## config.mk

```make
export PLATFORM = asap7
export DESIGN_NAME = instr_player
export DESIGN_NICKNAME = d
export VERILOG_FILES = /design/src/rtl/instr_player.sv
export SDC_FILE = /design/constraint.sdc
export NUM_CORES = 1
export LEC_CHECK = 0
export ABC_AREA = 1
export BUFFER_PORTS_ARGS = -buffer_cell BUFx2_ASAP7_75t_R
export CORE_MARGIN = 3
export CORE_UTILIZATION = 50
export CORNER = TC
export CTS_CLUSTER_DIAMETER = 8
export DETAILED_ROUTE_END_ITERATION = 10
export PLACE_DENSITY_LB_ADDON = 0.05
export SLEW_MARGIN = 20
export SYNTH_ARGS = -nofsm -noshare
export SYNTH_HDL_FRONTEND = slang
export SYNTH_SLANG_ARGS = --single-unit
```

## constraint.sdc

```tcl
# times in ps, capacitances in fF
create_clock -name clk -period 680 [get_ports clk]
set_clock_uncertainty 10 [all_clocks]
set_input_delay 0 -clock clk [delete_from_list [all_inputs] [get_ports clk]]
set_output_delay 0 -clock clk [all_outputs]
set_load 2 [all_outputs]
```

## src/rtl/instr_player.sv

```systemverilog
// ---------------------------------------------------------------------------
// instr_player
//
// Automated front-panel operator for the mini CPU. It holds a small program
// of 18-bit instruction words and replays them into the CPU's switches and
// enviar inputs with button-like timing. For each word it holds the word
// stable, then presses enviar, then releases it, then waits out a gap.
// It runs in the CPU's clock domain.
//
// Parameters:
//   ADDR_W        program address width
//   DEPTH         program words, expected to equal 2**ADDR_W
//   SETUP_CYCLES  cycles the word is stable before the press (>= 1)
//   PRESS_CYCLES  cycles enviar_n is held low (>= 3)
//   GAP_CYCLES    cycles released with the word still held (>= 2)
//
// Ports:
//   clk           system clock, rising edge
//   reset         synchronous active-high reset (program memory is kept)
//   prog_we       program write strobe, honoured only while idle
//   prog_addr     program write address
//   prog_data     instruction word to write
//   prog_len      number of words to play, clamped to DEPTH
//   run           pulse: play the whole program from word 0
//   step          pulse: play the single word at pc
//   abort         pulse: stop playback, keep pc
//   switches_out  word presented to the CPU switches
//   enviar_n      active-low enviar key (0 = pressed)
//   busy          high whenever playback is in progress
//   done          level, set when the last word of the program completes
//   pc            index of the current or next word
// ---------------------------------------------------------------------------
module instr_player #(
    parameter int ADDR_W       = 4,
    parameter int DEPTH        = 16,
    parameter int SETUP_CYCLES = 2,
    parameter int PRESS_CYCLES = 4,
    parameter int GAP_CYCLES   = 4
) (
    input  logic              clk,
    input  logic              reset,
    input  logic              prog_we,
    input  logic [ADDR_W-1:0] prog_addr,
    input  logic [17:0]       prog_data,
    input  logic [ADDR_W:0]   prog_len,
    input  logic              run,
    input  logic              step,
    input  logic              abort,
    output logic [17:0]       switches_out,
    output logic              enviar_n,
    output logic              busy,
    output logic              done,
    output logic [ADDR_W-1:0] pc
);

    typedef enum logic [1:0] {IDLE, SETUP, PRESS, GAP} state_t;
    typedef enum logic {MODE_RUN, MODE_STEP} mode_t;

    // One down-counter serves all three timed states, so it must be wide
    // enough for the longest of them.
    localparam int MAX_C = (SETUP_CYCLES > PRESS_CYCLES)
                         ? ((SETUP_CYCLES > GAP_CYCLES) ? SETUP_CYCLES : GAP_CYCLES)
                         : ((PRESS_CYCLES > GAP_CYCLES) ? PRESS_CYCLES : GAP_CYCLES);
    localparam int CNT_W = (MAX_C > 1) ? $clog2(MAX_C) : 1;

    localparam logic [CNT_W-1:0]  SETUP_LOAD = CNT_W'(SETUP_CYCLES - 1);
    localparam logic [CNT_W-1:0]  PRESS_LOAD = CNT_W'(PRESS_CYCLES - 1);
    localparam logic [CNT_W-1:0]  GAP_LOAD   = CNT_W'(GAP_CYCLES - 1);
    localparam logic [ADDR_W:0]   DEPTH_LEN  = (ADDR_W + 1)'(DEPTH);

    logic [17:0] mem [DEPTH];

    state_t            state, state_n;
    mode_t             mode, mode_n;
    logic [CNT_W-1:0]  cnt, cnt_n;
    logic [ADDR_W-1:0] pc_n;
    logic              done_n;
    logic              load_word;
    logic [ADDR_W:0]   len_eff;
    logic [ADDR_W:0]   last_idx;

    // Effective program length. A length of zero leaves last_idx at all
    // ones, which pc can never match, so a run that has its length zeroed
    // mid-flight simply keeps going instead of stopping on a bogus match.
    always_comb begin
        len_eff  = (prog_len > DEPTH_LEN) ? DEPTH_LEN : prog_len;
        last_idx = len_eff - 1'b1;
    end

    // Program memory. Writes are only accepted while idle so the word being
    // played can never change underneath the CPU. Reset does not clear it.
    always_ff @(posedge clk) begin
        if (!reset && prog_we && state == IDLE) begin
            mem[prog_addr] <= prog_data;
        end
    end

    // Next-state logic. Each timed state loads the counter on entry and
    // leaves when it reaches zero. load_word marks every entry into SETUP,
    // which is the only moment switches_out is allowed to change.
    always_comb begin
        state_n   = state;
        mode_n    = mode;
        cnt_n     = cnt;
        pc_n      = pc;
        done_n    = done;
        load_word = 1'b0;

        case (state)
            IDLE: begin
                if (len_eff != '0) begin
                    if (run) begin
                        mode_n    = MODE_RUN;
                        pc_n      = '0;
                        done_n    = 1'b0;
                        state_n   = SETUP;
                        cnt_n     = SETUP_LOAD;
                        load_word = 1'b1;
                    end else if (step) begin
                        mode_n    = MODE_STEP;
                        done_n    = 1'b0;
                        state_n   = SETUP;
                        cnt_n     = SETUP_LOAD;
                        load_word = 1'b1;
                    end
                end
            end

            SETUP: begin
                if (cnt == '0) begin
                    state_n = PRESS;
                    cnt_n   = PRESS_LOAD;
                end else begin
                    cnt_n = cnt - 1'b1;
                end
            end

            PRESS: begin
                if (cnt == '0) begin
                    state_n = GAP;
                    cnt_n   = GAP_LOAD;
                end else begin
                    cnt_n = cnt - 1'b1;
                end
            end

            GAP: begin
                if (cnt == '0) begin
                    if ({1'b0, pc} == last_idx) begin
                        pc_n    = '0;
                        done_n  = 1'b1;
                        state_n = IDLE;
                    end else begin
                        pc_n = pc + 1'b1;
                        if (mode == MODE_RUN) begin
                            state_n   = SETUP;
                            cnt_n     = SETUP_LOAD;
                            load_word = 1'b1;
                        end else begin
                            state_n = IDLE;
                        end
                    end
                end else begin
                    cnt_n = cnt - 1'b1;
                end
            end

            default: begin
                state_n = IDLE;
            end
        endcase

        // Abort overrides whatever the timed states decided: pc and done
        // stay as they are so a later step resumes on the interrupted word.
        if (abort && state != IDLE) begin
            state_n   = IDLE;
            cnt_n     = cnt;
            pc_n      = pc;
            done_n    = done;
            load_word = 1'b0;
        end
    end

    // State and output registers. enviar_n and busy are derived from the
    // next state so they line up exactly with the state they describe.
    always_ff @(posedge clk) begin
        if (reset) begin
            state        <= IDLE;
            mode         <= MODE_RUN;
            cnt          <= '0;
            pc           <= '0;
            switches_out <= '0;
            enviar_n     <= 1'b1;
            busy         <= 1'b0;
            done         <= 1'b0;
        end else begin
            state    <= state_n;
            mode     <= mode_n;
            cnt      <= cnt_n;
            pc       <= pc_n;
            done     <= done_n;
            enviar_n <= (state_n != PRESS);
            busy     <= (state_n != IDLE);
            if (load_word) begin
                switches_out <= mem[pc_n];
            end
        end
    end

endmodule

```

[Word-level counts from Yosys, hierarchy flattened]
Memory sizes are Yosys's and may differ from the RTL's. A register that Yosys moved wholly into a read port is not among the register bits.
Index checks and enable logic that the tools add are counted.
Storage, ports and cells
  memories: 1
  bits in writable memories: 288
  register bits after elaboration: 12
  logic and storage cells: 82
Cells by class
  multiplexer cells: 43
  $add $sub $neg: 3
  bitwise logic cells: 1
  magnitude comparators: 1
  eq/ne operators: 11
  reduce and logical (&&, ||, !) cells: 15
Memories
  mem: depth 16, width 18, read ports 1, clocked after memory_dff 1, write ports 1, line 71  | logic [17:0] mem [DEPTH];
Operators with widths (number)
  $mux W2: 14
  $mux W4: 5
  $mux W1: 18
  $ne A3 B3 Y1 const B: 3
  $pmux W2 S4: 1
  $pmux W4 S2: 1
  $reduce_bool A2 Y1: 4
  $ne A2 B2 Y1 const B: 3
  $pmux W2 S3: 1
  $reduce_and A6 Y1: 1
  $eq A4 B5 Y1: 1
  $gt A5 B5 Y1 const B: 1
  $mux W5: 1
  $reduce_and A5 Y1: 1
  $reduce_bool A5 Y1: 1
  $sub A5 B1 Y5 const B: 1
  $add A4 B1 Y4 const B: 1
  $eq A2 B2 Y1 const B: 2
  $logic_not A2 Y1: 2
  $pmux W1 S2: 2
  $logic_and A1 B1 Y1: 3
  $reduce_and A3 Y1: 1
  $eq A2 B1 Y1 const B: 1
  $ne A2 B1 Y1 const B: 1
  other kinds (4): 4

[Longest topological paths before layout]
Gate-level depths: netlist (run 1).
  depth after elaboration: 9
  gate-level depth with buffers: 18

[Worst setup path after synthesis (run 1)]
OpenSTA, ideal clock, no wires.
  kind: register -> register
  from: register pc[1]
  to: register switches_out[0], read port of mem
  clock period less this slack: 379.7 ps
  slack: 300.3 ps
  stages on the path, launching flop included: 15
  data arrival time: 348.6 ps
  cell sequence: DFFHQNx1 INVx2 OAI21x1 NAND2x1 NOR2x1 OAI21x1 NOR2x1 AOI21x1 AO21x1 AND2x2 BUFx4f INVx4 BUFx2 AO21x1 AOI21x1
On the way
  cells in the longest elaborated chain, start to end: 5
  elaborated cells on any way between the ends: 12
  classes of those cells: add/sub: 1; eq/ne: 1; mux: 10
Ends and longest elaborated chain
  start: declaration: line 53  | output logic [ADDR_W-1:0] pc
  start signal: assignment: line 200  | pc <= pc_n;
  $add A4 B1 Y4 or $eq A4 B5 Y1 (tied branches): line 154, 149
  $mux W4 or $mux W1 (tied branches): line 149  | if ({1'b0, pc} == last_idx) begin
  $mux W4 or $mux W1 (tied branches): line 148  | if (cnt == '0) begin
  $pmux W4 S2 or $pmux W1 S2 (tied branches): line 109  | case (state)
  $mux W4 or $mux W1 (tied branches): line 175  | if (abort && state != IDLE) begin
  end: declaration: line 49  | output logic [17:0] switches_out,
Parallel ways exist; a longest one is shown, timed or not.
A chain may end at the register's enable or synchronous reset.

[Final worst setup path (run 1)]
  from: register pc[1]
  to: register switches_out[1], read port of mem
Same word-level chain as after synthesis.

==> implementation parameters, run 1 <==
Parameter                              Value

Floorplanning
  Number of placed I/O pins    58
  Die area    788 um^2
  Floorplan row count    80
  Die width    28.1 um
  Floorplan die height    28.1 um
  Initial Util    51.2%
  Core region area    476 um^2

Clocking
  Maximum level of the CTS H-tree    1
  Maximum number of buffers from clock root to sink    3
  Post-CTS Repair Setup Buffers    0
  Latest clock arrival within the worst-skew pair    99 ps
  Clock tree root driver cell    BUFx8
  Inserted Clock Buffers    27
  TritonCTS clock tree    done
  CTS sink count    318
  Gates resized, CTS repair    0
  Clock edge transition at the registers on the reported setup and hold paths    16 ps

Yosys
  Most used DFF post-synth    DFFHQNx1
  Top-area cell type share of the netlist area    38.1%
  Adder-cell share of the synthesized area    0%
  Ranking of synthesized cells by area    DFFHQNx1 (38%), NOR2x1 (11%), AO21x1 (11%), NAND2x1 (11%), AOI21x1 (10%)
  Mapped Cells    2091
  Area of the mapped netlist    244 um^2
  Yosys warns    1
  Simple logic cell fraction of the synthesized area    23.8%
  Area fraction in compound gates after synthesis    25.7%
  Dominant combinational cell family by area after synthesis    compound AO/OA/AOI/OAI gates
  Portion of the post-synthesis area used by sequential elements    38.1%
  Area share of xor/xnor cells in the synthesized design    0.407%
  Post-synthesis sequential element count    318
  Post-synth cell types    32
  Nets in the synthesized netlist    2124
  Average cell area after synthesis    0.117 um^2
  Async SR Flop Fraction    0%
  Cell type with the highest aggregate area in the netlist    DFFHQNx1

Critical path
  Cell with the largest stage delay on the worst path    INVx5
  Worst Path Max Fanout    36
  Cell-by-cell trace of the critical path    INVx2, OAI21x1, INVx1, OAI21x1, AOI21x1, NAND2x1, NOR2x1, AOI21x1, AO22x2, INVx5, OAI21x1, AOI21x1, NOR2x1, AOI21x1
  Worst R2R Start    pc[1]
  Worst reg-to-reg setup slack    190 ps
  WS Path Type    flop to flop
  Crit-path max cell delay    71 ps
  Data arrival, critical path    556 ps
  CP most frequent cell    AOI21x1
  Terminus of the critical flop-to-flop path    switches_out[1]
  Cell depth of the worst flop-to-flop path    14
  Crit path max-delay family    compound AO/OA/AOI/OAI gates
  Required time of the critical path    746 ps
  Worst path bufs/invs    3
  Timing startpoint of the critical path    pc[1]
  Endpoint class of the critical path    flop
  Kind of launch point of the worst setup path    flop

STA
  Max-slew violations    0
  Setup TNS after final layout    0 ps
  Max transition margin    20.9%
  Min setup slack post-route    190 ps
  Unrepaired setup endpoints after global routing    false
  Final setup violation count    0
  Worst hold margin    2.93 ps
  Worst Tran Pin Value    253 ps
  Final critical-path required period    490 ps
  Final period utilization    72.0%
  Final hold vios    0
  Upper clock frequency limit    2040 MHz

Finish
  Number of nets in the finished design    2221
  Antenna diodes    0
  Final core utilization    55.9%
  Ratio of cells with drive above 1 in the final layout    13.5%
  Non-filler instance count after layout    2369
  Area delta synth->final    9.13%

Global routing
  Global-route total usage across every layer    7.84%
  First-pass GRT wire length    8030 um
  Leftover overflow at the end of global routing    0
  Pin count of the biggest net entering global routing    71
  Vias in the first global route    14700

Placement
  # port buffers    57
  Placer Congestion    0.548
  Final HPWL from detailed placement    3100 um
  Pre-CTS WS    175 ps
  Cells after DPL    2188

Pwr
  Worst IR drop on VDD    0.00667 V
  Leakage dissipation    214 nW
  Power per unit of standard cell area    10500 nW/um^2

Detailed routing
  1st-iter DRT viols    243
  Ratio of routed vias to standard cells    6.80
  Routed wirelength normalized by instance count    2.22 um
  Detailed-route DRC error count    0
  Detail Route Antenna Nets    0
  Total number of vias    16100
  Detailed-route wire length    5270 um
  Count of TritonRoute iterations in the first routing pass    4

Hold path
  Class of the worst hold path    input pin to flop
  Endpoint, Worst Hold    mem[1][3]
  HP Start    prog_we
  Worst Hold Depth    5

Outcome
  Result of the run    complete, no violations

Flow run
  Max-cap viol count    0
==> per-layer routing <==
layer / routed length, um / global-route usage (%) / up-vias
M5: 129 / 1.30 / 0
M2: 2270 / 18.8 / 8832
M4: 346 / 1.55 / 82
M6: 0 / 0 / 0
M3: 2530 / 16.1 / 554
M1: - / - / 6642
M7: 0 / 0 / -
==> metrics by stage <==
step	total power, W	instance area [um^2]
final	0.00280	266
after CTS	0.00280	266
after global placement	0.00218	242
after detailed placement	0.00219	242
after global routing	0.00289	266
after floorplan	0.00210	244
==> repair_timing <==
action,CTS,global route
hold buffers,129,0
hold endpoints to repair,316,0
endpoints found under the setup margin,0,0
==> sequential cells by signal, summed over array words and instances (netlist names) <==
name / cells
busy: 1
cnt: 2
done: 1
enviar_n: 1
mem: 288
mode: 1
pc: 4
state: 2
switches_out: 18
==> cell usage after synthesis, types with 2 or more instances <==
cell type	number
AO21x1	315
AOI21x1	209
BUFx6f	13
BUFx2	100
XOR2x2	3
NAND2x1	297
BUFx4f	14
INVx2	4
INVx1	335
AND2x2	9
AND3x1	25
NOR3x1	2
OR3x1	2
BUFx12f	7
OAI21x1	83
NAND3x1	2
NOR2x1	320
OA21x2	7
DFFHQNx1	318
BUFx3	13
XOR2x1	2
==> logic make-up (layout without fill, tap and decap cells) <==
kind of cell,count (synthesis),after routing
buffers and inverters,492,610
AOI/OAI and AO/OA,617,617
DFF,318,318
xor gates and xnor gates,6,6
and+or+nand+nor,658,658
==> layout make-up <==
type | instances | area (um^2)
tap | 160 | 4.67
multi-input combinational | 1281 | 122
fill | 2654 | 210
timing repair buffer | 217 | 17.2
inverter | 343 | 15.3
sequential | 318 | 92.7
clock buffer | 33 | 9.78
clock inverter | 17 | 4.61
==> worst reg2reg max path, stage by stage (launching register included) <==
cell and delay (ps):
DFFHQNx1 65, INVx2 25, OAI21x1 27, INVx1 18
OAI21x1 12, AOI21x1 13, NAND2x1 16, NOR2x1 18
AOI21x1 18, AO22x2 61, INVx5 76, OAI21x1 57
AOI21x1 18, NOR2x1 20, AOI21x1 14
==> how the worst max path moves through the flow <==
stage	endpoint	slack, ps	cells past startpoint
floorplan	switches_out[0]	300	14
global placement	switches_out[10]	181	15
detailed placement	switches_out[17]	175	15
CTS	switches_out[4]	167	15
global route	switches_out[1]	172	14
finish	switches_out[1]	190	14
==> where the power goes <==
group | switching, W | internal, W
logic | 0.000476 | 0.000503
clock network | 0.000263 | 0.000330
registers | 0.000185 | 0.00104
total | 0.000924 | 0.00187
==> layout by cell type, fill, tap and decap left out, types with 4 or more instances in the layout <==
master,netlist,routed
BUFx3,13,21
NOR2x1,320,320
BUFx2,100,187
OA21x2,7,7
AND2x2,9,9
CKINVDCx6p67,0,4
NAND2x1,297,297
BUFx6f,13,8
OAI21x1,83,83
AND3x1,25,25
AOI21x1,209,209
AO21x1,315,315
BUFx16f,0,24
INVx2,4,4
BUFx10,0,4
DFFHQNx1,318,318
INVx1,335,335
Note: power is estimated with default switching activity, not from simulation.
==> inputs of run 2 (changes only) <==
==> constraint.sdc (replaced) <==
# times in ps, capacitances in fF
create_clock -name clk -period 455 [get_ports clk]
set_clock_uncertainty 10 [all_clocks]
set_input_delay 0 -clock clk [delete_from_list [all_inputs] [get_ports clk]]
set_output_delay 0 -clock clk [all_outputs]
set_load 2 [all_outputs]
==> implementation parameters, run 2 (synthesis results as in run 1) <==
Parameter                              Value

Critical path
  Crit-path max cell delay    63 ps (-8 ps)
  Cell depth of the worst flop-to-flop path    16 (+2)
  Required time of the critical path    529 ps (-218 ps)
  Worst Path Max Fanout    56 (+56%)
  Data arrival, critical path    537 ps (-19 ps)
  Endpoint class of the critical path    flop
  Timing startpoint of the critical path    pc[1]
  CP most frequent cell    AOI21x1
  WS Path Type    flop to flop
  Cell-by-cell trace of the critical path    INVx2, OAI21x1, NAND2x1, NOR2x1, OAI21x1, NOR2x1, AOI21x1, AOI21x1, BUFx3, BUFx24, NAND2x1, AOI21x1, OAI21x1, AOI21x1, NOR2x1, AOI21x1
  Worst reg-to-reg setup slack    -9 ps (-199 ps)
  Kind of launch point of the worst setup path    flop
  Cell with the largest stage delay on the worst path    DFFHQNx1
  Terminus of the critical flop-to-flop path    switches_out[3]
  Worst R2R Start    pc[1]

Placement
  Cells after DPL    2206 (+0.82%)
  Pre-CTS WS    36.8 ps (-139 ps)
  Final HPWL from detailed placement    3170 um (+2.2%)
  # port buffers    57 (unchanged)
  Placer Congestion    0.546 (-0.35%)
  Cell Area, Placed    245 um^2 (+1.1%)

Clocking
  Maximum level of the CTS H-tree    1 (unchanged)
  Clock tree root driver cell    BUFx8
  TritonCTS clock tree    done
  Latest clock arrival within the worst-skew pair    97 ps (-2 ps)
  CTS sink count    318 (unchanged)
  Maximum number of buffers from clock root to sink    3 (unchanged)
  Clock edge transition at the registers on the reported setup and hold paths    17 ps (about the same)
  Inserted Clock Buffers    26 (-3.7%)

Finish
  Final core utilization    56.4% (+0.55 points)
  Area of the multi-input gates    122 um^2 (+0.58%)
  Ratio of cells with drive above 1 in the final layout    14.9% (+1.4 points)
  Antenna diodes    0 (unchanged)
  # fillers    2611 (-1.6%)
  Number of nets in the finished design    2244 (+1.0%)
  Storage element area    92.7 um^2 (unchanged)
  Non-filler instance count after layout    2391 (+0.93%)
  Commonest non-fill, non-tap cell in the layout    INVx1
  Largest regs    mem: 288 flops, switches_out: 18 flops, pc: 4 flops
  Max reg flops    288 (unchanged)
  Design Area, Final    268 um^2 (+0.99%)
  Largest Register    mem
  Area delta synth->final    10.2%
  Commonest cells after routing, fill and taps aside    INVx1 (335), NOR2x1 (320), DFFHQNx1 (318)

Global routing
  Leftover overflow at the end of global routing    0 (unchanged)
  Global-route total usage across every layer    7.93% (+0.090 points)
  Pin count of the biggest net entering global routing    60 (-15%)
  Vias in the first global route    14500 (-1.5%)
  First-pass GRT wire length    8080 um (+0.62%)

Pwr
  Power share of the sequential group    43.9% (+0.2 points)
  Part of the total power dissipated in the clock network    20.4% (-0.8 points)
  Part of the total power dissipated in combinational logic    35.7% (+0.7 points)
  Power per unit of standard cell area    15500 nW/um^2 (+47%)
  Worst IR drop on VDD    0.00815 V (+22%)
  Leakage dissipation    222 nW (+3.5%)
  Share of total power consumed by net switching    33.5% (+0.41 points)
  Total power draw    0.00416 W (+49%)
  Net Switching    0.00139 W (+51%)
  Int Power    0.00277 W (+48%)

Hold path
  HP Start    prog_addr[0]
  Endpoint, Worst Hold    mem[0][2]
  Class of the worst hold path    input pin to flop
  Worst Hold Depth    7 (+2)

STA
  Final setup violation count    3 (+3)
  Final critical-path required period    464 ps (-26.1 ps)
  Upper clock frequency limit    2160 MHz (+5.6%)
  Worst Tran Pin Value    168 ps (-84.9 ps)
  Final hold vios    0 (unchanged)
  Unrepaired setup endpoints after global routing    true
  Final period utilization    102% (+30 points)
  Max-slew violations    0 (unchanged)
  Max transition margin    47.5% (+27 points)
  Min setup slack post-route    -8.66 ps (-199 ps)

Detailed routing
  Total number of vias    16300 (+1.2%)
  Detailed-route wire length    5330 um (+1.2%)
  Count of TritonRoute iterations in the first routing pass    3 (-1)
  Detail Route Antenna Nets    0 (unchanged)
  Ratio of routed vias to standard cells    6.82 (+0.31%)
  Detailed-route DRC error count    0 (unchanged)
  1st-iter DRT viols    246 (+1.2%)
  Routed wirelength normalized by instance count    2.23 um (+0.25%)

Floorplanning
  Initial Util    51.2% (unchanged)
  Number of placed I/O pins    58 (unchanged)
  Floorplan row count    80 (unchanged)
  Floorplan die height    28.1 um (unchanged)
  Core region area    476 um^2 (unchanged)
  Die area    788 um^2 (unchanged)
  Die width    28.1 um (unchanged)

Outcome
  Violated checks    negative setup slack
  Result of the run    finished, violations left

Flow run
  Max-cap viol count    0 (unchanged)
run 2: cell types whose count changed in the layout (fill, tap and decap cells not counted), sizes merged:
cell	before	now
BUF	250	271
INV	349	352
CKINVDC	11	9
run 2: through the flow:
step                TNS [ps]  hold WS (ps)
finish                 -22.2          5.20
global route           -8.98          2.65
CTS                        0         0.466
detailed placement         0          11.8
global placement           0          11.5
floorplan                  0         -13.5
run 2: worst max-delay path, delay by kind of cell, from the launching register on:
kind                   cells  cell delay [ps]
AOI/OAI and AO/OA          8              140
buffers and inverters      3               79
and+or+nand+nor            5              105
DFF                        1               63
run 2: worst max-delay path by stage:
stage | to | slack, ps | cells after the start
floorplan | switches_out[0] | 75 | 14
global placement | switches_out[14] | 41 | 15
detailed placement | switches_out[0] | 37 | 15
CTS | switches_out[0] | 25 | 15
global route | switches_out[3] | -5 | 16
finish | switches_out[3] | -9 | 16
run 2: repair_timing:
action,4_1_cts,5_1_grt
endpoints found under the hold margin,318,0
gates resized for setup,0,12
hold buffers,131,0
endpoints found under the setup margin,0,7
setup buffers,0,6
run 2: final cells by class:
| type | count | area share [%] |
|---|---|---|
| sequential | 318 | 34.5 |
| timing repair buffer | 241 | 7.57 |
| tap | 160 | 1.74 |
| inverter | 343 | 5.69 |
| multi-input combinational | 1281 | 45.5 |
| clock inverter | 18 | 1.61 |
| clock buffer | 30 | 3.31 |
run 2: power by group through the flow:
stage,registers (W),clock network (W),logic [W]
after floorplan,0.00183,0,0.00131
after global placement,0.00186,0,0.00141
after detailed placement,0.00186,0,0.00142
after CTS,0.00183,0.000856,0.00148
after global routing,0.00185,0.000881,0.00158
final,0.00183,0.000849,0.00149
run 2: per-layer routing:
| layer | wire length (um) | track usage (%) | part of all wire, % | vias up |
|---|---|---|---|---|
| M4 | 367 | 1.24 | 6.9 | 83 |
| M2 | 2330 | 20.0 | 44 | 8900 |
| M6 | 0 | 0 | 0 | 0 |
| M7 | 0 | 0 | 0 | - |
| M3 | 2520 | 15.9 | 47 | 641 |
| M5 | 113 | 1.19 | 2.1 | 0 |
| M1 | - | - | - | 6686 |
